**src/rtl/sram_bridge.sv**
```systemverilog
// sram_bridge: shares one OpenRAM 1rw1r macro between a Wishbone slave,
// a core RW requester (port 0) and NCH round-robin core read channels (port 1).
// Every macro-facing and requester-facing output comes straight from a flop.
module sram_bridge #(
    parameter int unsigned DW      = 32,
    parameter int unsigned AW      = 9,
    parameter int unsigned NCH     = 2,
    parameter logic [31:0] WB_BASE = 32'h3000_0000
) (
    input  logic                wb_clk_i,
    input  logic                wb_rst_n,
    // Wishbone slave
    input  logic                wbs_cyc_i,
    input  logic                wbs_stb_i,
    input  logic                wbs_we_i,
    input  logic [DW/8-1:0]     wbs_sel_i,
    input  logic [31:0]         wbs_adr_i,
    input  logic [DW-1:0]       wbs_dat_i,
    output logic                wbs_ack_o,
    output logic [DW-1:0]       wbs_dat_o,
    // core RW requester
    input  logic                c0_req,
    input  logic                c0_we,
    input  logic [DW/8-1:0]     c0_mask,
    input  logic [AW-1:0]       c0_addr,
    input  logic [DW-1:0]       c0_wdata,
    output logic                c0_gnt,
    output logic                c0_rvalid,
    output logic [DW-1:0]       c0_rdata,
    // core read channels
    input  logic [NCH-1:0]      ch_req,
    input  logic [NCH*AW-1:0]   ch_addr,
    output logic [NCH-1:0]      ch_gnt,
    output logic [NCH-1:0]      ch_rvalid,
    output logic [DW-1:0]       ch_rdata,
    // macro port 0 (RW)
    output logic                ram_csb0,
    output logic                ram_web0,
    output logic [DW/8-1:0]     ram_wmask0,
    output logic [AW-1:0]       ram_addr0,
    output logic [DW-1:0]       ram_din0,
    input  logic [DW-1:0]       ram_dout0,
    // macro port 1 (R)
    output logic                ram_csb1,
    output logic [AW-1:0]       ram_addr1,
    input  logic [DW-1:0]       ram_dout1
);

    localparam int unsigned MW = DW / 8;
    localparam int unsigned CW = (NCH > 1) ? $clog2(NCH) : 1;

    typedef enum logic [1:0] {
        P0_IDLE  = 2'd0,
        P0_ISSUE = 2'd1,
        P0_WAIT  = 2'd2,
        P0_RESP  = 2'd3
    } p0_state_e;

    // ---------------------------------------------------------------- port 0
    p0_state_e         state_q, state_d;
    logic              src_wb_q, src_wb_d;      // 1: Wishbone owns the access
    logic              we_q, we_d;
    logic              prio_core_q, prio_core_d; // 1: core wins the next tie
    logic              csb0_q, csb0_d;
    logic              web0_q, web0_d;
    logic [MW-1:0]     wmask0_q, wmask0_d;
    logic [AW-1:0]     addr0_q, addr0_d;
    logic [DW-1:0]     din0_q, din0_d;
    logic              wb_ack_q, wb_ack_d;
    logic [DW-1:0]     wb_dat_q, wb_dat_d;
    logic              c0_gnt_q, c0_gnt_d;
    logic              c0_rvalid_q, c0_rvalid_d;
    logic [DW-1:0]     c0_rdata_q, c0_rdata_d;

    logic              wb_hit_s;
    logic              pick_wb_s;
    logic              unused_adr_s;

    assign wb_hit_s     = wbs_cyc_i & wbs_stb_i & (wbs_adr_i[31:AW+2] == WB_BASE[31:AW+2]);
    assign unused_adr_s = ^wbs_adr_i[1:0];

    // Port-0 state and registered pins/responses.
    always_ff @(posedge wb_clk_i or negedge wb_rst_n) begin
        if (!wb_rst_n) begin
            state_q     <= P0_IDLE;
            src_wb_q    <= 1'b0;
            we_q        <= 1'b0;
            prio_core_q <= 1'b0;
            csb0_q      <= 1'b1;
            web0_q      <= 1'b1;
            wmask0_q    <= '0;
            addr0_q     <= '0;
            din0_q      <= '0;
            wb_ack_q    <= 1'b0;
            wb_dat_q    <= '0;
            c0_gnt_q    <= 1'b0;
            c0_rvalid_q <= 1'b0;
            c0_rdata_q  <= '0;
        end else begin
            state_q     <= state_d;
            src_wb_q    <= src_wb_d;
            we_q        <= we_d;
            prio_core_q <= prio_core_d;
            csb0_q      <= csb0_d;
            web0_q      <= web0_d;
            wmask0_q    <= wmask0_d;
            addr0_q     <= addr0_d;
            din0_q      <= din0_d;
            wb_ack_q    <= wb_ack_d;
            wb_dat_q    <= wb_dat_d;
            c0_gnt_q    <= c0_gnt_d;
            c0_rvalid_q <= c0_rvalid_d;
            c0_rdata_q  <= c0_rdata_d;
        end
    end

    // Port-0 arbitration, next state and next pin/response values.
    always_comb begin
        state_d     = state_q;
        src_wb_d    = src_wb_q;
        we_d        = we_q;
        prio_core_d = prio_core_q;
        csb0_d      = 1'b1;
        web0_d      = 1'b1;
        wmask0_d    = wmask0_q;
        addr0_d     = addr0_q;
        din0_d      = din0_q;
        wb_ack_d    = 1'b0;
        wb_dat_d    = wb_dat_q;
        c0_gnt_d    = 1'b0;
        c0_rvalid_d = 1'b0;
        c0_rdata_d  = c0_rdata_q;
        pick_wb_s   = 1'b0;
        case (state_q)
            P0_IDLE: begin
                if (wb_hit_s || c0_req) begin
                    // Wishbone wins unless the core also asks and holds priority.
                    pick_wb_s   = wb_hit_s & (~c0_req | ~prio_core_q);
                    state_d     = P0_ISSUE;
                    csb0_d      = 1'b0;
                    src_wb_d    = pick_wb_s;
                    prio_core_d = pick_wb_s;
                    if (pick_wb_s) begin
                        we_d     = wbs_we_i;
                        web0_d   = ~wbs_we_i;
                        wmask0_d = wbs_sel_i;
                        addr0_d  = wbs_adr_i[AW+1:2];
                        din0_d   = wbs_dat_i;
                    end else begin
                        we_d     = c0_we;
                        web0_d   = ~c0_we;
                        wmask0_d = c0_mask;
                        addr0_d  = c0_addr;
                        din0_d   = c0_wdata;
                        c0_gnt_d = 1'b1;
                    end
                end else begin
                    state_d = P0_IDLE;
                end
            end
            P0_ISSUE: begin
                if (we_q) begin
                    // Writes respond right after the macro capture edge.
                    state_d  = P0_RESP;
                    wb_ack_d = src_wb_q & wbs_cyc_i;
                end else begin
                    state_d = P0_WAIT;
                end
            end
            P0_WAIT: begin
                state_d = P0_RESP;
                if (src_wb_q) begin
                    wb_ack_d = wbs_cyc_i;
                    wb_dat_d = ram_dout0;
                end else begin
                    c0_rvalid_d = 1'b1;
                    c0_rdata_d  = ram_dout0;
                end
            end
            P0_RESP: begin
                state_d = P0_IDLE;
            end
            default: begin
                state_d = P0_IDLE;
            end
        endcase
    end

    // ---------------------------------------------------------------- port 1
    logic [CW-1:0]     rr_last_q, rr_last_d;
    logic [NCH-1:0]    ch_gnt_q, ch_gnt_d;
    logic [NCH-1:0]    tag_q;
    logic [NCH-1:0]    ch_rvalid_q;
    logic [DW-1:0]     ch_rdata_q, ch_rdata_d;
    logic              csb1_q, csb1_d;
    logic [AW-1:0]     addr1_q, addr1_d;

    logic [AW-1:0]     ch_addr_a [NCH];
    logic [CW-1:0]     rr_idx_s;
    logic [CW-1:0]     cand_s;
    logic              found_s;
    logic [AW-1:0]     cand_addr_s;
    logic              collide_s;
    logic              issue_s;

    // Unpack the flat channel address bus.
    always_comb begin
        for (int i = 0; i < int'(NCH); i++) begin
            ch_addr_a[i] = ch_addr[i*AW +: AW];
        end
    end

    // Round-robin search starting after the last granted channel; an issue is
    // held off while port 0 is about to write the same word.
    always_comb begin
        found_s  = 1'b0;
        cand_s   = rr_last_q;
        rr_idx_s = rr_last_q;
        for (int k = 0; k < int'(NCH); k++) begin
            if (rr_idx_s == CW'(NCH - 1)) begin
                rr_idx_s = '0;
            end else begin
                rr_idx_s = rr_idx_s + CW'(1);
            end
            if (!found_s && ch_req[rr_idx_s]) begin
                found_s = 1'b1;
                cand_s  = rr_idx_s;
            end else begin
                found_s = found_s;
            end
        end
        cand_addr_s = ch_addr_a[cand_s];
        collide_s   = ~csb0_d & ~web0_d & (addr0_d == cand_addr_s);
        issue_s     = found_s & ~collide_s;
        ch_gnt_d    = '0;
        if (issue_s) begin
            ch_gnt_d[cand_s] = 1'b1;
            rr_last_d        = cand_s;
            csb1_d           = 1'b0;
            addr1_d          = cand_addr_s;
        end else begin
            rr_last_d = rr_last_q;
            csb1_d    = 1'b1;
            addr1_d   = addr1_q;
        end
        if (|tag_q) begin
            ch_rdata_d = ram_dout1;
        end else begin
            ch_rdata_d = ch_rdata_q;
        end
    end

    // Port-1 pins plus the two-stage tag pipe that returns data to its channel.
    always_ff @(posedge wb_clk_i or negedge wb_rst_n) begin
        if (!wb_rst_n) begin
            rr_last_q   <= CW'(NCH - 1);
            ch_gnt_q    <= '0;
            tag_q       <= '0;
            ch_rvalid_q <= '0;
            ch_rdata_q  <= '0;
            csb1_q      <= 1'b1;
            addr1_q     <= '0;
        end else begin
            rr_last_q   <= rr_last_d;
            ch_gnt_q    <= ch_gnt_d;
            tag_q       <= ch_gnt_q;
            ch_rvalid_q <= tag_q;
            ch_rdata_q  <= ch_rdata_d;
            csb1_q      <= csb1_d;
            addr1_q     <= addr1_d;
        end
    end

    assign wbs_ack_o  = wb_ack_q;
    assign wbs_dat_o  = wb_dat_q;
    assign c0_gnt     = c0_gnt_q;
    assign c0_rvalid  = c0_rvalid_q;
    assign c0_rdata   = c0_rdata_q;
    assign ch_gnt     = ch_gnt_q;
    assign ch_rvalid  = ch_rvalid_q;
    assign ch_rdata   = ch_rdata_q;
    assign ram_csb0   = csb0_q;
    assign ram_web0   = web0_q;
    assign ram_wmask0 = wmask0_q;
    assign ram_addr0  = addr0_q;
    assign ram_din0   = din0_q;
    assign ram_csb1   = csb1_q;
    assign ram_addr1  = addr1_q;

endmodule

```
**config.mk**
```make
export PLATFORM = asap7
export DESIGN_NAME = sram_bridge
export DESIGN_NICKNAME = d
export VERILOG_FILES = /design/src/rtl/sram_bridge.sv
export SDC_FILE = /design/constraint.sdc
export NUM_CORES = 1
export LEC_CHECK = 0
export CAP_MARGIN = 20
export CORE_ASPECT_RATIO = 0.9
export CORE_UTILIZATION = 38
export CORNER = WC
export CTS_CLUSTER_SIZE = 30
export DETAILED_ROUTE_END_ITERATION = 16
export DONT_BUFFER_PORTS = 1
export HOLD_SLACK_MARGIN = 5.0
export PLACE_DENSITY_LB_ADDON = 0.05
export SYNTH_ARGS = -nofsm -noshare
export SYNTH_HDL_FRONTEND = slang
export SYNTH_SLANG_ARGS = --single-unit
```
**constraint.sdc**
```tcl
# times in ps, capacitances in fF
create_clock -name wb_clk_i -period 1300 [get_ports wb_clk_i]
set_clock_uncertainty 5 [all_clocks]
set_input_delay 0 -clock wb_clk_i [delete_from_list [all_inputs] [get_ports wb_clk_i]]
set_output_delay 0 -clock wb_clk_i [all_outputs]
set_load 1 [all_outputs]
```
**asap7_excerpts/config.mk**
```make
# Some lines of asap7/config.mk
# A value set with ?= is a default, which the design's own settings replace.
export DONT_USE_CELLS          = *x1p*_ASAP7* *xp*_ASAP7*
export DONT_USE_CELLS          += SDF* ICG*
export MIN_ROUTING_LAYER       ?= M2
export MIN_CLK_ROUTING_LAYER   ?= M4
export MAX_ROUTING_LAYER       ?= M7
```
**asap7_excerpts/tech.lef**
```lef
# Some lines of asap7/lef/asap7_tech_1x_201209.lef
LAYER M2
  TYPE ROUTING ;
  DIRECTION HORIZONTAL ;
  WIDTH 0.018 ;
  PITCH 0.045 0.036 ;
END M2
LAYER M3
  TYPE ROUTING ;
  DIRECTION VERTICAL ;
  PITCH 0.036 ;
  WIDTH 0.018 ;
END M3
LAYER M4
  TYPE ROUTING ;
  DIRECTION HORIZONTAL ;
  PITCH 0.048 ;
  WIDTH 0.024 ;
END M4
LAYER M5
  TYPE ROUTING ;
  DIRECTION VERTICAL ;
  PITCH 0.048 ;
  WIDTH 0.024 ;
END M5
LAYER M6
  TYPE ROUTING ;
  DIRECTION HORIZONTAL ;
  PITCH 0.064 ;
  WIDTH 0.032 ;
END M6
LAYER M7
  TYPE ROUTING ;
  DIRECTION VERTICAL ;
  PITCH 0.064 ;
  WIDTH 0.032 ;
  TYPE ROUTING ;
  DIRECTION VERTICAL ;
END M7
# Some lines of asap7/lef/asap7sc7p5t_28_R_1x_220121a.lef
SITE asap7sc7p5t
  CLASS CORE ;
  SIZE 0.054 BY 0.270 ;
END asap7sc7p5t
```
**asap7_excerpts/setRC.tcl**
```tcl
# Some lines of asap7/setRC.tcl
# Resistance in kohm and capacitance in fF, per um of wire. Final timing uses extracted values instead.
set_layer_rc -layer M2 -resistance 4.62311E-02 -capacitance 1.84542E-01
set_layer_rc -layer M3 -resistance 3.63251E-02 -capacitance 1.53955E-01
set_layer_rc -layer M4 -resistance 2.03083E-02 -capacitance 1.89434E-01
set_layer_rc -layer M5 -resistance 1.93005E-02 -capacitance 1.71593E-01
set_layer_rc -layer M6 -resistance 1.18619E-02 -capacitance 1.76146E-01
set_layer_rc -layer M7 -resistance 1.25311E-02 -capacitance 1.47030E-01
set_wire_rc -signal -resistance 3.23151E-02 -capacitance 1.73323E-01
set_wire_rc -clock -resistance 5.13971E-02 -capacitance 1.44549E-01
```
**asap7_excerpts/cells.lib**
```liberty
/* Parts of the Liberty data used for synthesis and timing (excerpt, values as in the source).
   Cells: for some kinds of gate, the type with the most total area after synthesis (run 1). Some
   cells of the worst setup path after layout (run 1) are included. Some of that path's arcs have
   their delay table, with only the index points near the path's slews and loads. Where several
   tables fit an arc's edges, the slowest sets its delay; tables that set no delay on this path are
   left out. The other tables are samples, cut to their first index points. All files have the units
   and conditions of the first. Other cells, attributes and tables are omitted. */
/* asap7/lib/NLDM/asap7sc7p5t_AO_RVT_SS_nldm_211120.lib.gz */
library (asap7sc7p5t_AO_RVT_SS_nldm_211120) {
  delay_model : table_lookup;
  capacitive_load_unit (1,ff);
  leakage_power_unit : "1pW";
  time_unit : "1ps";
  voltage_unit : "1V";
  nom_temperature : 100;
  nom_voltage : 0.63;
  operating_conditions (PVT_0P63V_100C) {
    process : 1;
    temperature : 100;
    voltage : 0.63;
  }
  lu_table_template (delay_template_7x7_x1) {
    variable_1 : input_net_transition;
    variable_2 : total_output_net_capacitance;
  }
  cell (AO21x1_ASAP7_75t_R) {
    area : 0.08748;
    leakage_power () {
      value : 1595.57;
    }
    pin (Y) {
      direction : output;
      function : "(A1 * A2) + (B)";
      timing () {
        related_pin : "A2";
        timing_sense : positive_unate;
        timing_type : combinational;
        cell_rise (delay_template_7x7_x1) {
          index_1 ("80, 160, 320");
          index_2 ("0.72, 1.44, 2.88");
          values ( \
            "42.3147, 47.6701, 57.4692", \
            "53.1456, 58.6693, 68.5221", \
            "67.5889, 73.6681, 83.787" \
          );
        }
      }
    }
    pin (A1) {
      direction : input;
      capacitance : 0.514506;
      rise_capacitance : 0.514506;
      fall_capacitance : 0.50706;
    }
    pin (A2) {
      direction : input;
      capacitance : 0.528252;
      rise_capacitance : 0.528014;
      fall_capacitance : 0.528252;
    }
    pin (B) {
      direction : input;
      capacitance : 0.529141;
      rise_capacitance : 0.525341;
      fall_capacitance : 0.529141;
    }
  }
}
/* asap7/lib/NLDM/asap7sc7p5t_INVBUF_RVT_SS_nldm_220122.lib.gz */
library (asap7sc7p5t_INVBUF_RVT_SS_nldm_211120) {
  lu_table_template (delay_template_7x7_x1) {
    variable_1 : input_net_transition;
    variable_2 : total_output_net_capacitance;
  }
  cell (BUFx2_ASAP7_75t_R) {
    area : 0.0729;
    pin (Y) {
      direction : output;
      function : "A";
      timing () {
        related_pin : "A";
        timing_sense : positive_unate;
        timing_type : combinational;
        cell_rise (delay_template_7x7_x1) {
          index_1 ("20, 40");
          index_2 ("1.44, 2.88");
          values ( \
            "29.897, 35.1704", \
            "36.702, 41.9959" \
          );
        }
      }
    }
    pin (A) {
      direction : input;
      capacitance : 0.5065;
      rise_capacitance : 0.5065;
      fall_capacitance : 0.506375;
    }
  }
  cell (INVx1_ASAP7_75t_R) {
    area : 0.04374;
    pin (Y) {
      direction : output;
      function : "!A";
      timing () {
        related_pin : "A";
        timing_sense : negative_unate;
        timing_type : combinational;
        cell_fall (delay_template_7x7_x1) {
          index_1 ("20, 40, 80");
          index_2 ("1.44, 2.88");
          values ( \
            "17.2632, 24.2587", \
            "23.5335, 31.9242", \
            "32.2549, 44.0278" \
          );
        }
      }
    }
    pin (A) {
      direction : input;
      capacitance : 0.578766;
      rise_capacitance : 0.578766;
      fall_capacitance : 0.578112;
    }
  }
}
/* asap7/lib/NLDM/asap7sc7p5t_OA_RVT_SS_nldm_211120.lib.gz */
library (asap7sc7p5t_OA_RVT_SS_nldm_211120) {
  lu_table_template (delay_template_7x7_x1) {
    variable_1 : input_net_transition;
    variable_2 : total_output_net_capacitance;
  }
  cell (OA211x2_ASAP7_75t_R) {
    area : 0.11664;
    pin (Y) {
      direction : output;
      function : "(A1 * B * C) + (A2 * B * C)";
      timing () {
        related_pin : "C";
        timing_sense : positive_unate;
        timing_type : combinational;
        when : "(A1 * A2 * B)";
        cell_fall (delay_template_7x7_x1) {
          index_1 ("20, 40, 80");
          index_2 ("1.44, 2.88");
          values ( \
            "60.2558, 66.5479", \
            "67.6786, 73.9354", \
            "82.7357, 88.9136" \
          );
        }
      }
    }
    pin (A1) {
      direction : input;
      capacitance : 0.452518;
      rise_capacitance : 0.450054;
      fall_capacitance : 0.452518;
    }
    pin (A2) {
      direction : input;
      capacitance : 0.481403;
      rise_capacitance : 0.481403;
      fall_capacitance : 0.480953;
    }
    pin (B) {
      direction : input;
      capacitance : 0.364942;
      rise_capacitance : 0.364942;
      fall_capacitance : 0.359935;
    }
    pin (C) {
      direction : input;
      capacitance : 0.375156;
      rise_capacitance : 0.375156;
      fall_capacitance : 0.368269;
    }
  }
}
/* asap7/lib/NLDM/asap7sc7p5t_SEQ_RVT_SS_nldm_220123.lib */
library (asap7sc7p5t_SEQ_RVT_SS_nldm_220123) {
  lu_table_template (delay_template_7x7) {
    variable_1 : input_net_transition;
    variable_2 : total_output_net_capacitance;
  }
  power_lut_template (passive_power_template_7x1) {
    variable_1 : input_transition_time;
  }
  cell (DFFASRHQNx1_ASAP7_75t_R) {
    area : 0.37908;
    leakage_power () {
      value : 4004.39;
    }
    pin (QN) {
      direction : output;
      function : "IQN";
      timing () {
        related_pin : "CLK";
        timing_sense : non_unate;
        timing_type : rising_edge;
        cell_fall (delay_template_7x7) {
          index_1 ("10, 20, 40");
          index_2 ("2.88, 5.76");
          values ( \
            "105.75, 126.286", \
            "109.433, 129.978", \
            "116.347, 136.878" \
          );
        }
      }
    }
    pin (CLK) {
      direction : input;
      capacitance : 0.433982;
      rise_capacitance : 0.433982;
      fall_capacitance : 0.433396;
      internal_power () {
        when : "(!D * !RESETN * !SETN * !QN)";
        rise_power (passive_power_template_7x1) {
          index_1 ("5, 10");
          values ( \
            "0.212268, 0.210696" \
          );
        }
      }
    }
    pin (D) {
      direction : input;
      capacitance : 0.527811;
      rise_capacitance : 0.527811;
      fall_capacitance : 0.521693;
    }
    pin (RESETN) {
      direction : input;
      capacitance : 0.704025;
      rise_capacitance : 0.704025;
      fall_capacitance : 0.701066;
    }
    pin (SETN) {
      direction : input;
      capacitance : 1.02641;
      rise_capacitance : 1.02641;
      fall_capacitance : 1.0259;
    }
    ff (IQN,IQNN) {
      clear : "!SETN";
      clocked_on : "CLK";
      next_state : "!D";
      preset : "!RESETN";
    }
  }
}
/* asap7/lib/NLDM/asap7sc7p5t_SIMPLE_RVT_SS_nldm_211120.lib.gz */
library (asap7sc7p5t_SIMPLE_RVT_SS_nldm_211120) {
  lu_table_template (delay_template_7x7_x1) {
    variable_1 : input_net_transition;
    variable_2 : total_output_net_capacitance;
  }
  cell (NAND2x1_ASAP7_75t_R) {
    area : 0.08748;
    pin (Y) {
      direction : output;
      function : "(!A) + (!B)";
      timing () {
        related_pin : "A";
        timing_sense : negative_unate;
        timing_type : combinational;
        cell_rise (delay_template_7x7_x1) {
          index_1 ("20, 40, 80");
          index_2 ("2.88, 5.76, 11.52");
          values ( \
            "34.5319, 53.1347, 90.0094", \
            "42.1174, 60.3528, 97.3364", \
            "56.3233, 75.6876, 112.783" \
          );
        }
      }
    }
    pin (A) {
      direction : input;
      capacitance : 0.924899;
      rise_capacitance : 0.924899;
      fall_capacitance : 0.89242;
    }
    pin (B) {
      direction : input;
      capacitance : 0.924444;
      rise_capacitance : 0.924352;
      fall_capacitance : 0.924444;
    }
  }
  cell (NOR2x1_ASAP7_75t_R) {
    area : 0.08748;
    leakage_power () {
      value : 1352.53;
    }
    pin (Y) {
      direction : output;
      function : "(!A * !B)";
    }
    pin (A) {
      direction : input;
      capacitance : 0.940205;
      rise_capacitance : 0.913092;
      fall_capacitance : 0.940205;
    }
    pin (B) {
      direction : input;
      capacitance : 0.955654;
      rise_capacitance : 0.955654;
      fall_capacitance : 0.953931;
    }
  }
  cell (OR5x1_ASAP7_75t_R) {
    area : 0.11664;
    pin (Y) {
      direction : output;
      function : "(A) + (B) + (C) + (D) + (E)";
      timing () {
        related_pin : "E";
        timing_sense : positive_unate;
        timing_type : combinational;
        cell_fall (delay_template_7x7_x1) {
          index_1 ("5, 10, 20, 40");
          index_2 ("5.76, 11.52");
          values ( \
            "106.953, 137.914", \
            "108.141, 139.049", \
            "110.042, 140.961", \
            "113.129, 144.065" \
          );
        }
      }
    }
    pin (A) {
      direction : input;
      capacitance : 0.483058;
      rise_capacitance : 0.483058;
      fall_capacitance : 0.480976;
    }
    pin (B) {
      direction : input;
      capacitance : 0.434739;
      rise_capacitance : 0.428503;
      fall_capacitance : 0.434739;
    }
    pin (C) {
      direction : input;
      capacitance : 0.433194;
      rise_capacitance : 0.425076;
      fall_capacitance : 0.433194;
    }
    pin (D) {
      direction : input;
      capacitance : 0.434474;
      rise_capacitance : 0.424912;
      fall_capacitance : 0.434474;
    }
    pin (E) {
      direction : input;
      capacitance : 0.47167;
      rise_capacitance : 0.461119;
      fall_capacitance : 0.47167;
    }
  }
}
```
# After elaboration in Yosys (flattened, before gate mapping)
# Index checks and enable logic that the tools add are counted.
classes:
  muxes: 39
  eq_ne: 5
  addsub: 2
  reduce_logical: 9
  n_bitwise: 16
  order_cmp: 5
op_table:
  columns: ["operator", "count"]
  rows:
  - ["$mux W9", 6]
  - ["$mux W32", 1]
  - ["$mux W1", 27]
  - ["$eq A21 B19 Y1 const B", 1]
  - ["$eq A9 B9 Y1", 1]
  - ["$pmux W2 S4", 1]
  - ["$and A1 B1 Y1", 7]
  - ["$not A1 Y1", 7]
  - ["$lt A1 B2 Y1 const B", 3]
  - ["$reduce_and A2 Y1", 3]
  - ["$eq A2 B2 Y1 const B", 2]
  - ["$mux W4", 1]
  - ["$add A1 B1 Y1 const B", 2]
  - ["$eq A2 B1 Y1 const B", 1]
  - ["$ge A2 B2 Y1 const B", 1]
  - ["$logic_and A1 B1 Y1", 2]
  - ["$logic_not A2 Y1", 1]
  - ["$mux W2", 1]
  - ["$not A1 Y2", 1]
  - ["$pmux W1 S2", 1]
  - ["$reduce_or A2 Y1", 1]
  - ["$demux W1 S1", 1]
  - ["$ge A1 B1 Y1 const B", 1]
  - ["$logic_not A1 Y1", 1]
  - ["other kinds (2)", 2]
totals:
  output_inout_bits: 160
  register_bits: 167

# Longest topological paths before layout
# Gate-level depths: netlist (run 1).
logic_depth:
  word_depth: 17
  ltp_mapped: 13
  mapped_depth_nobuf: 11

# Worst setup path after synthesis (run 1)
# OpenSTA, ideal clock, no wires.
synth_path:
  path_kind: "input to register"
  start: "input port wbs_adr_i[21]"
  end: "register addr1_q[1], in the netlist ram_addr1[1]"
  required_time_ps: 1257.9
  stages: 13
  setup_ps: 37.1
  t_arrival_ps: 601.6
  setup_slack_ps: 656.2
  path_cell_list: "OR4x1 OR5x2 NOR3x2 OA21x2 INVx4 BUFx12f AO22x1 AOI21x1 XNOR2x2 OR5x1 BUFx6f OA211x2 AOI21x1"
synth_between:
  elab_chain_len: 11
  word_cells_on_any_way: 19
  classes_between: "2 x eq/ne; 8 x mux; 8 x bitwise; 1 x reduce/logical"
synth_rtl:
  columns: ["item", "line_no", "rtl"]
  rows:
  - ["start: declaration", "17", "input logic [31:0] wbs_adr_i,"]
  - ["$eq A21 B19 Y1 *", "79", "assign wb_hit_s = wbs_cyc_i & wbs_stb_i & (wbs_adr_i[31:AW+2] == WB_BASE[31:AW+2]);"]
  - ["$and A1 B1 Y1 *", "79", null]
  - ["branches (longest 6 deep; another with $mux W9)", null, null]
  - ["$and A1 B1 Y1 *", "233", "collide_s = ~csb0_d & ~web0_d & (addr0_d == cand_addr_s);"]
  - ["$not A1 Y1 *", "234", "issue_s = found_s & ~collide_s;"]
  - ["$and A1 B1 Y1 *", "234", null]
  - ["end signal: assignment", "270", "addr1_q <= addr1_d;"]
  - ["end: declaration", "196", "logic [AW-1:0] addr1_q, addr1_d;"]
# Every way passes the cells marked *.
# A chain may end at the register's enable or synchronous reset.

# Final worst setup path (run 1)
layout_path:
  start: "register rr_last_q"
  end: "register addr1_q[5], in the netlist ram_addr1[5]"
layout_between:
  elab_chain_len: 16
  word_cells_on_any_way: 22
  classes_between: "2 x add/sub; 1 x eq/ne; 13 x mux; 4 x bitwise; 2 x reduce/logical"
layout_rtl:
  columns: ["item", "line_no", "rtl"]
  rows:
  - ["start: declaration", "190", "logic [CW-1:0] rr_last_q, rr_last_d;"]
  - ["start signal: assignment", "256", "rr_last_q <= CW'(NCH - 1);"]
  - ["start signal: assignment", "264", "rr_last_q <= rr_last_d;"]
  - ["$add A1 B1 Y1", "223", "rr_idx_s = rr_idx_s + CW'(1);"]
  - ["$mux W1", "220", "if (rr_idx_s == CW'(NCH - 1)) begin"]
  - ["$add A1 B1 Y1 / $mux W1 (equally long branches)", "223, 225", null]
  - ["$mux W1 (on tied branches)", "220, 225", null]
  - ["$mux W1 (not written as such)", "225", "if (!found_s && ch_req[rr_idx_s]) begin"]
  - ["$mux W1 (not written as such) / $logic_not A1 Y1 (equally long branches)", "225", null]
  - ["$logic_and A1 B1 Y1", "225", null]
  - ["$mux W1", "225", null]
  - ["$not A1 Y2 (not written as such)", "232", "cand_addr_s = ch_addr_a[cand_s];"]
  - ["$mux W9 (not written as such) (3 in series)", "232", null]
  - ["$eq A9 B9 Y1", "233", null]
  - ["$and A1 B1 Y1", "233", null]
  - ["$not A1 Y1", "234", null]
  - ["$and A1 B1 Y1", "234", null]
# Parallel ways exist; a longest one is shown, timed or not. The select of a mux whose other input is x is not followed.

# The excerpt's cells in the synthesized netlist (run 1)
synth_cells_by_type:
  columns: ["lib_cell", "count", "area_um2"]
  rows:
  - ["DFFASRHQNx1", 167, 63.306]
  - ["AO21x1", 141, 12.335]
  - ["NOR2x1", 101, 8.835]
  - ["INVx1", 180, 7.873]
  - ["BUFx2", 39, 2.843]
  - ["OA211x2", 14, 1.633]
  - ["NAND2x1", 15, 1.312]
  - ["OR5x1", 1, 0.117]
  - ["types not in the excerpt (31)", 143, 17.554]
  - ["total", 801, 115.809]

# Cell delays on the worst setup path of the routed design (run 1)
# Loads are pin plus wire capacitance. Wire resistance can move a delay away from a plain table lookup.
layout_path_start:
  path_kind: "register to register"
  launch_clock_arrival_ps: 126.7
layout_arcs:
  columns: ["lib_cell", "arc", "edge_in_out", "input_wire_delay_ps", "input_slew_ps", "fanout", "output_load_fF", "cell_delay_ps", "out_arrival_ps"]
  rows:
  - ["DFFASRHQNx1", "CLK to QN", "rise to fall", 0.0, 29.2, 4, 3.33, 115.7, 242.4]
  - ["OR2x2", "A to Y", "fall to fall", 0.3, 65.3, 10, 7.60, 67.8, 310.6]
  - ["NAND2x1", "A to Y", "fall to rise", 0.9, 50.4, 13, 11.40, 100.0, 411.4]
  - ["AO21x1", "A2 to Y", "rise to rise", 1.3, 180.7, 1, 0.74, 55.1, 467.8]
  - ["INVx1", "A to Y", "rise to fall", 0.0, 21.9, 3, 2.72, 24.0, 491.9]
  - ["OA211x2", "C to Y", "fall to fall", 0.4, 32.6, 1, 0.68, 61.6, 553.9]
  - ["OR3x1", "B to Y", "fall to fall", 0.1, 20.4, 1, 0.58, 44.6, 598.6]
  - ["OR5x1", "E to Y", "fall to fall", 0.0, 17.0, 13, 8.32, 122.4, 721.0]
  - ["OA211x2", "A2 to Y", "fall to fall", 1.0, 106.8, 1, 0.73, 73.6, 795.5]
  - ["BUFx2", "A to Y", "fall to fall", 0.1, 21.0, 1, 1.20, 32.5, 828.1]
  - ["AOI21x1", "B to Y", "fall to rise", 0.1, 13.6, 1, 0.59, 16.7, 844.9]
  - ["BUFx2", "A to Y", "rise to rise", 0.0, 39.5, 1, 0.57, 33.3, 878.2]
layout_capture:
  t_arrival_ps: 878.3
  required_time_ps: 1386.7
  setup_slack_ps: 508.5

==> summary.txt, run 1 <==
Outcome
  • Status: finished with violations
  • Failing checks: negative hold slack

Logic synthesis
  • Most numerous cell in the Yosys netlist: INVx1
  • Yosys reg bits: 167
  • Top_reg_cell synth: DFFASRHQNx1
  • Largest area contributor in the netlist: DFFASRHQNx1
  • Yosys top cell area share: a little over half
  • Synth Cell Area: around 120 um^2
  • Gate Count Post-Synth: between 800 and 900
  • Async set-reset flop share out of synthesis: 100%
  • Synthesized area per cell: roughly 0.14 um^2
  • Synth Warn #: 1
  • Top post-synthesis cells by area: DFFASRHQNx1 (55%), AO21x1 (11%), NOR2x1 (7.6%)
  • Commonest cells post-synth: INVx1 (180), DFFASRHQNx1 (167), AO21x1 (141)
  • Register area share after synthesis: 54.7%
  • Yosys cell types: 39

Floorplan
  • Standard-cell rows: 61
  • Die width: around 20 um
  • Initial Utilization: roughly two fifths
  • Core area: around 300 um^2
  • Die Ht: 18.6 um
  • Die ar.: approximately 380 um^2
  • I/O pin count: between 300 and 400

Placed design
  • DP Cell Count: between 1000 and 1500
  • Hpwl dp: 1.99 mm
  • Gp weighted congestion: 0.584
  • Number of I/O port buffers: 0

Power and ir drop
  • Power Density: 3380 mW/mm^2
  • Peak VDD IR: between 0.001 and 0.0015 V
  • Leak Pwr: ~1600 nW
  • Total power: ~0.56 mW

STA
  • Worst rel slew slack: around 27%
  • Final hold violations: ~140
  • Min cycle time layout: between 700 and 800 ps
  • Setup-failing EPs final: 0
  • F_max: about 1300 MHz
  • Sum Neg Setup Slack: 0 ps
  • Final hold slack: -77.5 ps
  • Unrepaired setup endpoints after global routing: false
  • Final slew viol count: 0
  • Slew of the pin with the lowest slew margin: 232 ps
  • Crit share post-route: between 60% and 70%

CTS
  • Clock Latency Late Sink: 127 ps
  • Clock sink total: between 150 and 200
  • CTS Buf Count: 17
  • CTS H-tree depth: 4
  • Clock Tree Root: BUFx4
  • CTS tree: built
  • CTS clk-pin slew, worst paths: around 29 ps
  • CTS max path bufs: 2
  • Setup Buffers After CTS: 0

Global routing
  • First-pass GRT wire length: about 4.3 mm
  • GRT overflow: 0
  • Vias in the first global route: between 8000 and 9000
  • Largest net degree at the start of global routing: ~160
  • GRT Resource Usage Total: approximately 8.8%

Min path
  • Hold EP: ram_din0[6]
  • HP Start: c0_wdata[6]
  • Hold depth: 3
  • Worst hold path type: in -> reg

Final layout
  • Share of cells above drive strength 1: around 40%
  • Fillcell total: about 1600
  • Area Growth Syn to Fin: 43.0%
  • Total Nets Final: around 1600
  • Layout Utilization: a little over half
  • Multi-input gate area in the final layout: a little over 40 um^2
  • Final cell count without fillers: 1556
  • Ant diodes: 0
  • FF/Latch Area: between 60 and 70 um^2

Route
  • DR WL/cell: between 1.5 and 2 um
  • Initial DRT Pass Iterations: 4
  • Final WL: roughly 3.0 mm
  • Vias/cell: between 6 and 7
  • Total number of vias: between 9000 and 10000
  • DRT iter0 DRCs: between 200 and 300
  • Post-route ant nets: 0
  • DRC violations left: 0

Worst setup path
  • Crit path required time: ~1400 ps
  • Worst reg-to-reg path cell count: 11
  • Worst r2r src: rr_last_q
  • Type of the worst setup path: reg -> reg
  • Worst endpoint data arrival time: around 880 ps
  • R2R Setup Slk: 508 ps
  • Max FO, Critical Path: 13
  • CP Capture Type: flop
  • CP Launch Type: flop
  • Worst r2r dst: ram_addr1[5]

Run
  • Max_cap viols: 0
==> worst max-delay path by stage <==
stage / from / to / slack, ps
6_report: rr_last_q / ram_addr1[5] / 508
2_1_floorplan: wbs_adr_i[21] / ram_addr1[1] / 656
5_1_grt: prio_core_q / ram_addr1[3] / 477
3_5_place_dp: wbs_adr_i[21] / ram_csb1 / 540
4_1_cts: rr_last_q / ram_csb1 / 530
3_3_place_gp: wbs_adr_i[21] / ram_csb1 / 541
==> kinds of logic (layout without fill, tap and decap cells) <==
| family | count (synthesis) | in the layout | share of synthesized area [%] |
|---|---|---|---|
| flops | 167 | 167 | 54.7 |
| other cells | 1 | 167 | 0.0378 |
| buf+inv | 227 | 694 | 10.2 |
| compound gates | 230 | 230 | 20.8 |
| xor+xnor | 4 | 4 | 0.554 |
| simple gates | 172 | 172 | 13.8 |
==> metal layers <==
| metal | vias to the layer above | routed length (um) | GRT usage (%) |
|---|---|---|---|
| M6 | 2 | 0 | 0 |
| M4 | 223 | 389 | 4.49 |
| M1 | 3617 | - | - |
| M3 | 712 | 1440 | 17.0 |
| M7 | - | 0 | 0 |
| M2 | 5020 | 1030 | 18.9 |
| M5 | 2 | 183 | 3.54 |
==> placed cells by master, fill, tap and decap left out, types with 2 or more instances in the layout <==
cell type and count:
AO22x1 39, OA21x2 6, OR2x2 6, CKINVDCx8 2, AO21x1 141, NOR2x1 101, NAND3x1 2, TIEHIx1 167
NAND2x1 15, BUFx5 3, AND4x1 2, OR3x1 7, OA211x2 14, OR4x1 4, AOI211x1 2, OR5x2 2
AND5x1 6, BUFx10 16, BUFx2 474, INVx6 3, BUFx8 3, AND2x2 7, DFFASRHQNx1 167, AOI21x1 17
XNOR2x2 3, AO211x2 5, CKINVDCx5p33 2, AND3x1 14, INVx1 180, OAI21x1 3, INVx8 2, BUFx24 2
CKINVDCx6p67 2
==> power by group <==
group,internal [mW],switching [mW],leakage [nW]
clock,0.0517,0.0545,105
sequential,0.168,0.0254,376
combinational,0.141,0.117,1110
==> cell type report <==
class	count	area share, %
clock inverters	14	1.90
clock buffers	18	2.14
tie cells	167	4.41
well taps	122	2.15
repair buffers	481	21.8
multi-input cells	406	24.6
flip-flops and latches	167	38.2
inverters	181	4.81
==> flip-flops by register name, indices dropped and copies added (netlist names), 2 cells and up <==
signal and cells:
ram_addr1 9, ch_gnt 2, state_q 2, ch_rvalid 2, ram_wmask0 4, tag_q 2, wbs_dat_o 32, ram_din0 32
ch_rdata 32, c0_rdata 32, ram_addr0 9
==> per-stage QoR <==
step / cell area, um^2 / hold slack (ps) / setup WS [ps]
global placement: 123 / -28.7 / 541
finish: 166 / -77.5 / 508
CTS: 146 / -130 / 530
floorplan: 123 / -47.8 / 656
detailed placement: 123 / -28.7 / 540
global route: 166 / -84.4 / 477
==> worst max-delay path, stage by stage (launching register included) <==
cell	delay (ps)
DFFASRHQNx1	116
OR2x2	68
NAND2x1	100
AO21x1	55
INVx1	24
OA211x2	62
OR3x1	45
OR5x1	122
OA211x2	74
BUFx2	33
AOI21x1	17
BUFx2	33
==> repair_timing <==
item / 4_1_cts / 5_1_grt
hold buffers: 216 / 260
setup endpoints to repair: 0 / 0
hold endpoints to repair: 328 / 161
No activity file was read; power rests on OpenSTA's default activity.
==> run 2: changes to the inputs <==
- clock period: 1300 -> 705 ps (I/O delays scaled with it)
==> run 2 against run 1 <==
  * The run still ends with negative hold slack unresolved
  * Wire length fell by 0.85%
  * Die area did not move
  * Register-to-register slack got worse by 490 ps
  * First-iteration DRC count fell by 5.6%
  * Power rose by 83%
  * Largest cell class unchanged
  * Via count rose by 0.68%
  * Flip-flop and latch count did not move
  * Non-clock buffer count rose by 19
  * Clock power rose by 76%
  * Sequential share of layout area fell by 0.057 points
  * Critical path type unchanged
  * Utilization rose by 0.082 points
==> summary.txt, run 2 (same netlist as run 1, synthesis figures left out) <==
Outcome
  • Status: finished with violations
  • Failing checks: negative hold slack

Global routing
  • GRT Resource Usage Total: 8.89% (+0.047 points)
  • Largest net degree at the start of global routing: 164 (unchanged)
  • First-pass GRT wire length: 4.25 mm (about the same)
  • Vias in the first global route: 8268 (-0.52%)
  • GRT overflow: 0 (unchanged)

STA
  • Min cycle time layout: 682 ps (-110 ps)
  • Final hold violations: 138 (-4.2%)
  • Worst rel slew slack: 20.8% (-6.7 points)
  • Setup-failing EPs final: 0 (unchanged)
  • Final slew viol count: 0 (unchanged)
  • Sum Neg Setup Slack: 0 ps (unchanged)
  • Final hold slack: -78.3 ps (-0.823 ps)
  • Crit share post-route: 96.7% (+36 points)
  • F_max: 1470 MHz (+16%)
  • Slew of the pin with the lowest slew margin: 253 ps (+21.4 ps)
  • Unrepaired setup endpoints after global routing: false

Final layout
  • Design Area, Final: 166 um^2 (+0.15%)
  • Total Nets Final: 1644 (+1.2%)
  • Multi-input gate area in the final layout: 40.7 um^2 (unchanged)
  • Share of cells above drive strength 1: 40.1% (+0.79 points)
  • Most common cell after layout, fill and taps aside: BUFx2
  • Fillcell total: 1680 (+4.2%)
  • FF/Latch Area: 63.3 um^2 (unchanged)
  • Ant diodes: 0 (unchanged)
  • Most frequent cells in the layout: BUFx2 (490), INVx1 (180), DFFASRHQNx1 (167), TIEHIx1 (167), AO21x1 (141)
  • Area Growth Syn to Fin: 43.2%
  • Layout Utilization: 54.9% (+0.082 points)

Run
  • Max_cap viols: 0 (unchanged)

CTS
  • Clock Latency Late Sink: 125 ps (-2 ps)
  • Clock sink total: 167 (unchanged)
  • CTS clk-pin slew, worst paths: 26 ps (-4 ps)
  • Clock Tree Root: BUFx4
  • CTS H-tree depth: 4 (unchanged)
  • Setup Buffers After CTS: 0 (unchanged)
  • CTS Buf Count: 17 (unchanged)
  • CTS tree: built
  • CTS max path bufs: 2 (unchanged)

Min path
  • Worst hold path type: in -> reg
  • HP Start: ch_req[1]
  • Hold depth: 3 (unchanged)

Route
  • Initial DRT Pass Iterations: 4 (unchanged)
  • Total number of vias: 9641 (+0.68%)
  • Top Layer Used: M5
  • DRC violations left: 0 (unchanged)
  • DR WL/cell: 1.91 um (-2.1%)
  • Final WL: 3.02 mm (-0.85%)
  • Vias/cell: 6.12 (-0.54%)
  • M3 routed WL: 1.46 mm (+1.6%)
  • DRT iter0 DRCs: 237 (-5.6%)
  • M2 WL: 1.02 mm (-1.2%)
  • Routed M4 length: 369 um (-5.1%)
  • Post-route ant nets: 0 (unchanged)

Power and ir drop
  • Power Density: 6170 mW/mm^2 (+83%)
  • Peak VDD IR: 0.00211 V (+91%)
  • Leak Pwr: 1610 nW (+1.3%)

Floorplan
  • Standard-cell rows: 61 (unchanged)
  • Core area: 302 um^2 (unchanged)
  • Die Ht: 18.6 um (unchanged)
  • Die width: 20.4 um (unchanged)
  • Die ar.: 379 um^2 (unchanged)
  • Initial Utilization: 38.3% (unchanged)
  • I/O pin count: 364 (unchanged)

Placed design
  • Hpwl dp: 2.03 mm (+2.3%)
  • Gp weighted congestion: 0.584 (unchanged)
  • Placed Instance Area: 124 um^2 (+0.70%)
  • Number of I/O port buffers: 0 (unchanged)

Worst setup path
  • CP max stage delay: 124 ps (+2 ps)
  • Crit path required time: 784 ps (-603 ps)
  • Max FO, Critical Path: 13 (unchanged)
  • CP Launch Type: flop
  • Worst-path cell chain: INVx1 -> AND2x2 -> OR4x1 -> AO211x2 -> OA211x2 -> OR3x1 -> OR5x1 -> OAI21x1 -> BUFx3
  • Worst r2r src: prio_core_q
  • Worst reg-to-reg path cell count: 9 (-2)
  • CP Capture Type: flop
  • Worst setup path start: prio_core_q
  • Type of the worst setup path: reg -> reg
  • Worst endpoint data arrival time: 761 ps (-117 ps)
  • Slowest CP cell: OR5x1
[run 2: cell types whose count changed in the layout (fill, tap and decap cells not counted), moves of 2 or more]
cell,change
BUFx3,+4
CKINVDCx8,-2
INVx4,+2
INVx8,-2
BUFx2,+16
INVx3,+2
[run 2: metal layers]
metal	up-vias	track usage (%)
M3	672	16.9
M7	-	0
M2	5109	18.8
M1	3655	-
M4	205	4.74
M5	0	3.66
M6	0	0
[run 2: layout make-up]
class                      count  area share [%]
sequential                   167            38.2
clock buffer                  21            2.41
tap                          122            2.14
timing repair buffer         500            22.7
tie                          167            4.40
multi-input combinational    406            24.5
inverter                     181            4.80
clock inverter                11           0.905
[run 2: power breakdown]
group,leakage (nW),internal [mW],switching (mW),total [mW]
sequential,376,0.310,0.0462,0.357
clock,99.4,0.0987,0.0880,0.187
combinational,1140,0.263,0.216,0.480
[run 2: final timing paths]
| path | slack [ps] | end |
|---|---|---|
| max in group asynchronous | 511 | ram_din0[8] |
| worst max-delay path | 23 | ram_csb1 |
| worst max register to register | 23 | ram_csb1 |
| worst min-delay path | -78 | rr_last_q |
| min in group asynchronous | 22 | wbs_dat_o[9] |
| worst min register to register | 64 | ch_rvalid[1] |
[run 2: what timing repair did]
action	in CTS	in global routing
endpoints found under the hold margin	327	160
hold buffers	219	265
setup endpoints to repair	0	0
[run 2: metrics by stage]
stage	worst slack [ps]	hold slack [ps]	instances	power, mW
floorplan	61.2	-47.8	967	0.639
global placement	25.3	-28.2	1057	0.671
detailed placement	20.9	-28.3	1057	0.674
CTS	23.6	-129	1308	0.930
global route	1.52	-85.3	1575	1.07
finish	23.0	-78.3	1575	1.02
[run 2: critical path: cells and delay by family (launching register included)]
family / cells / cell delay (ps)
buffers and inverters: 2 / 87
and+or+nand+nor: 4 / 298
DFF: 1 / 98
AOI/OAI and AO/OA: 3 / 146
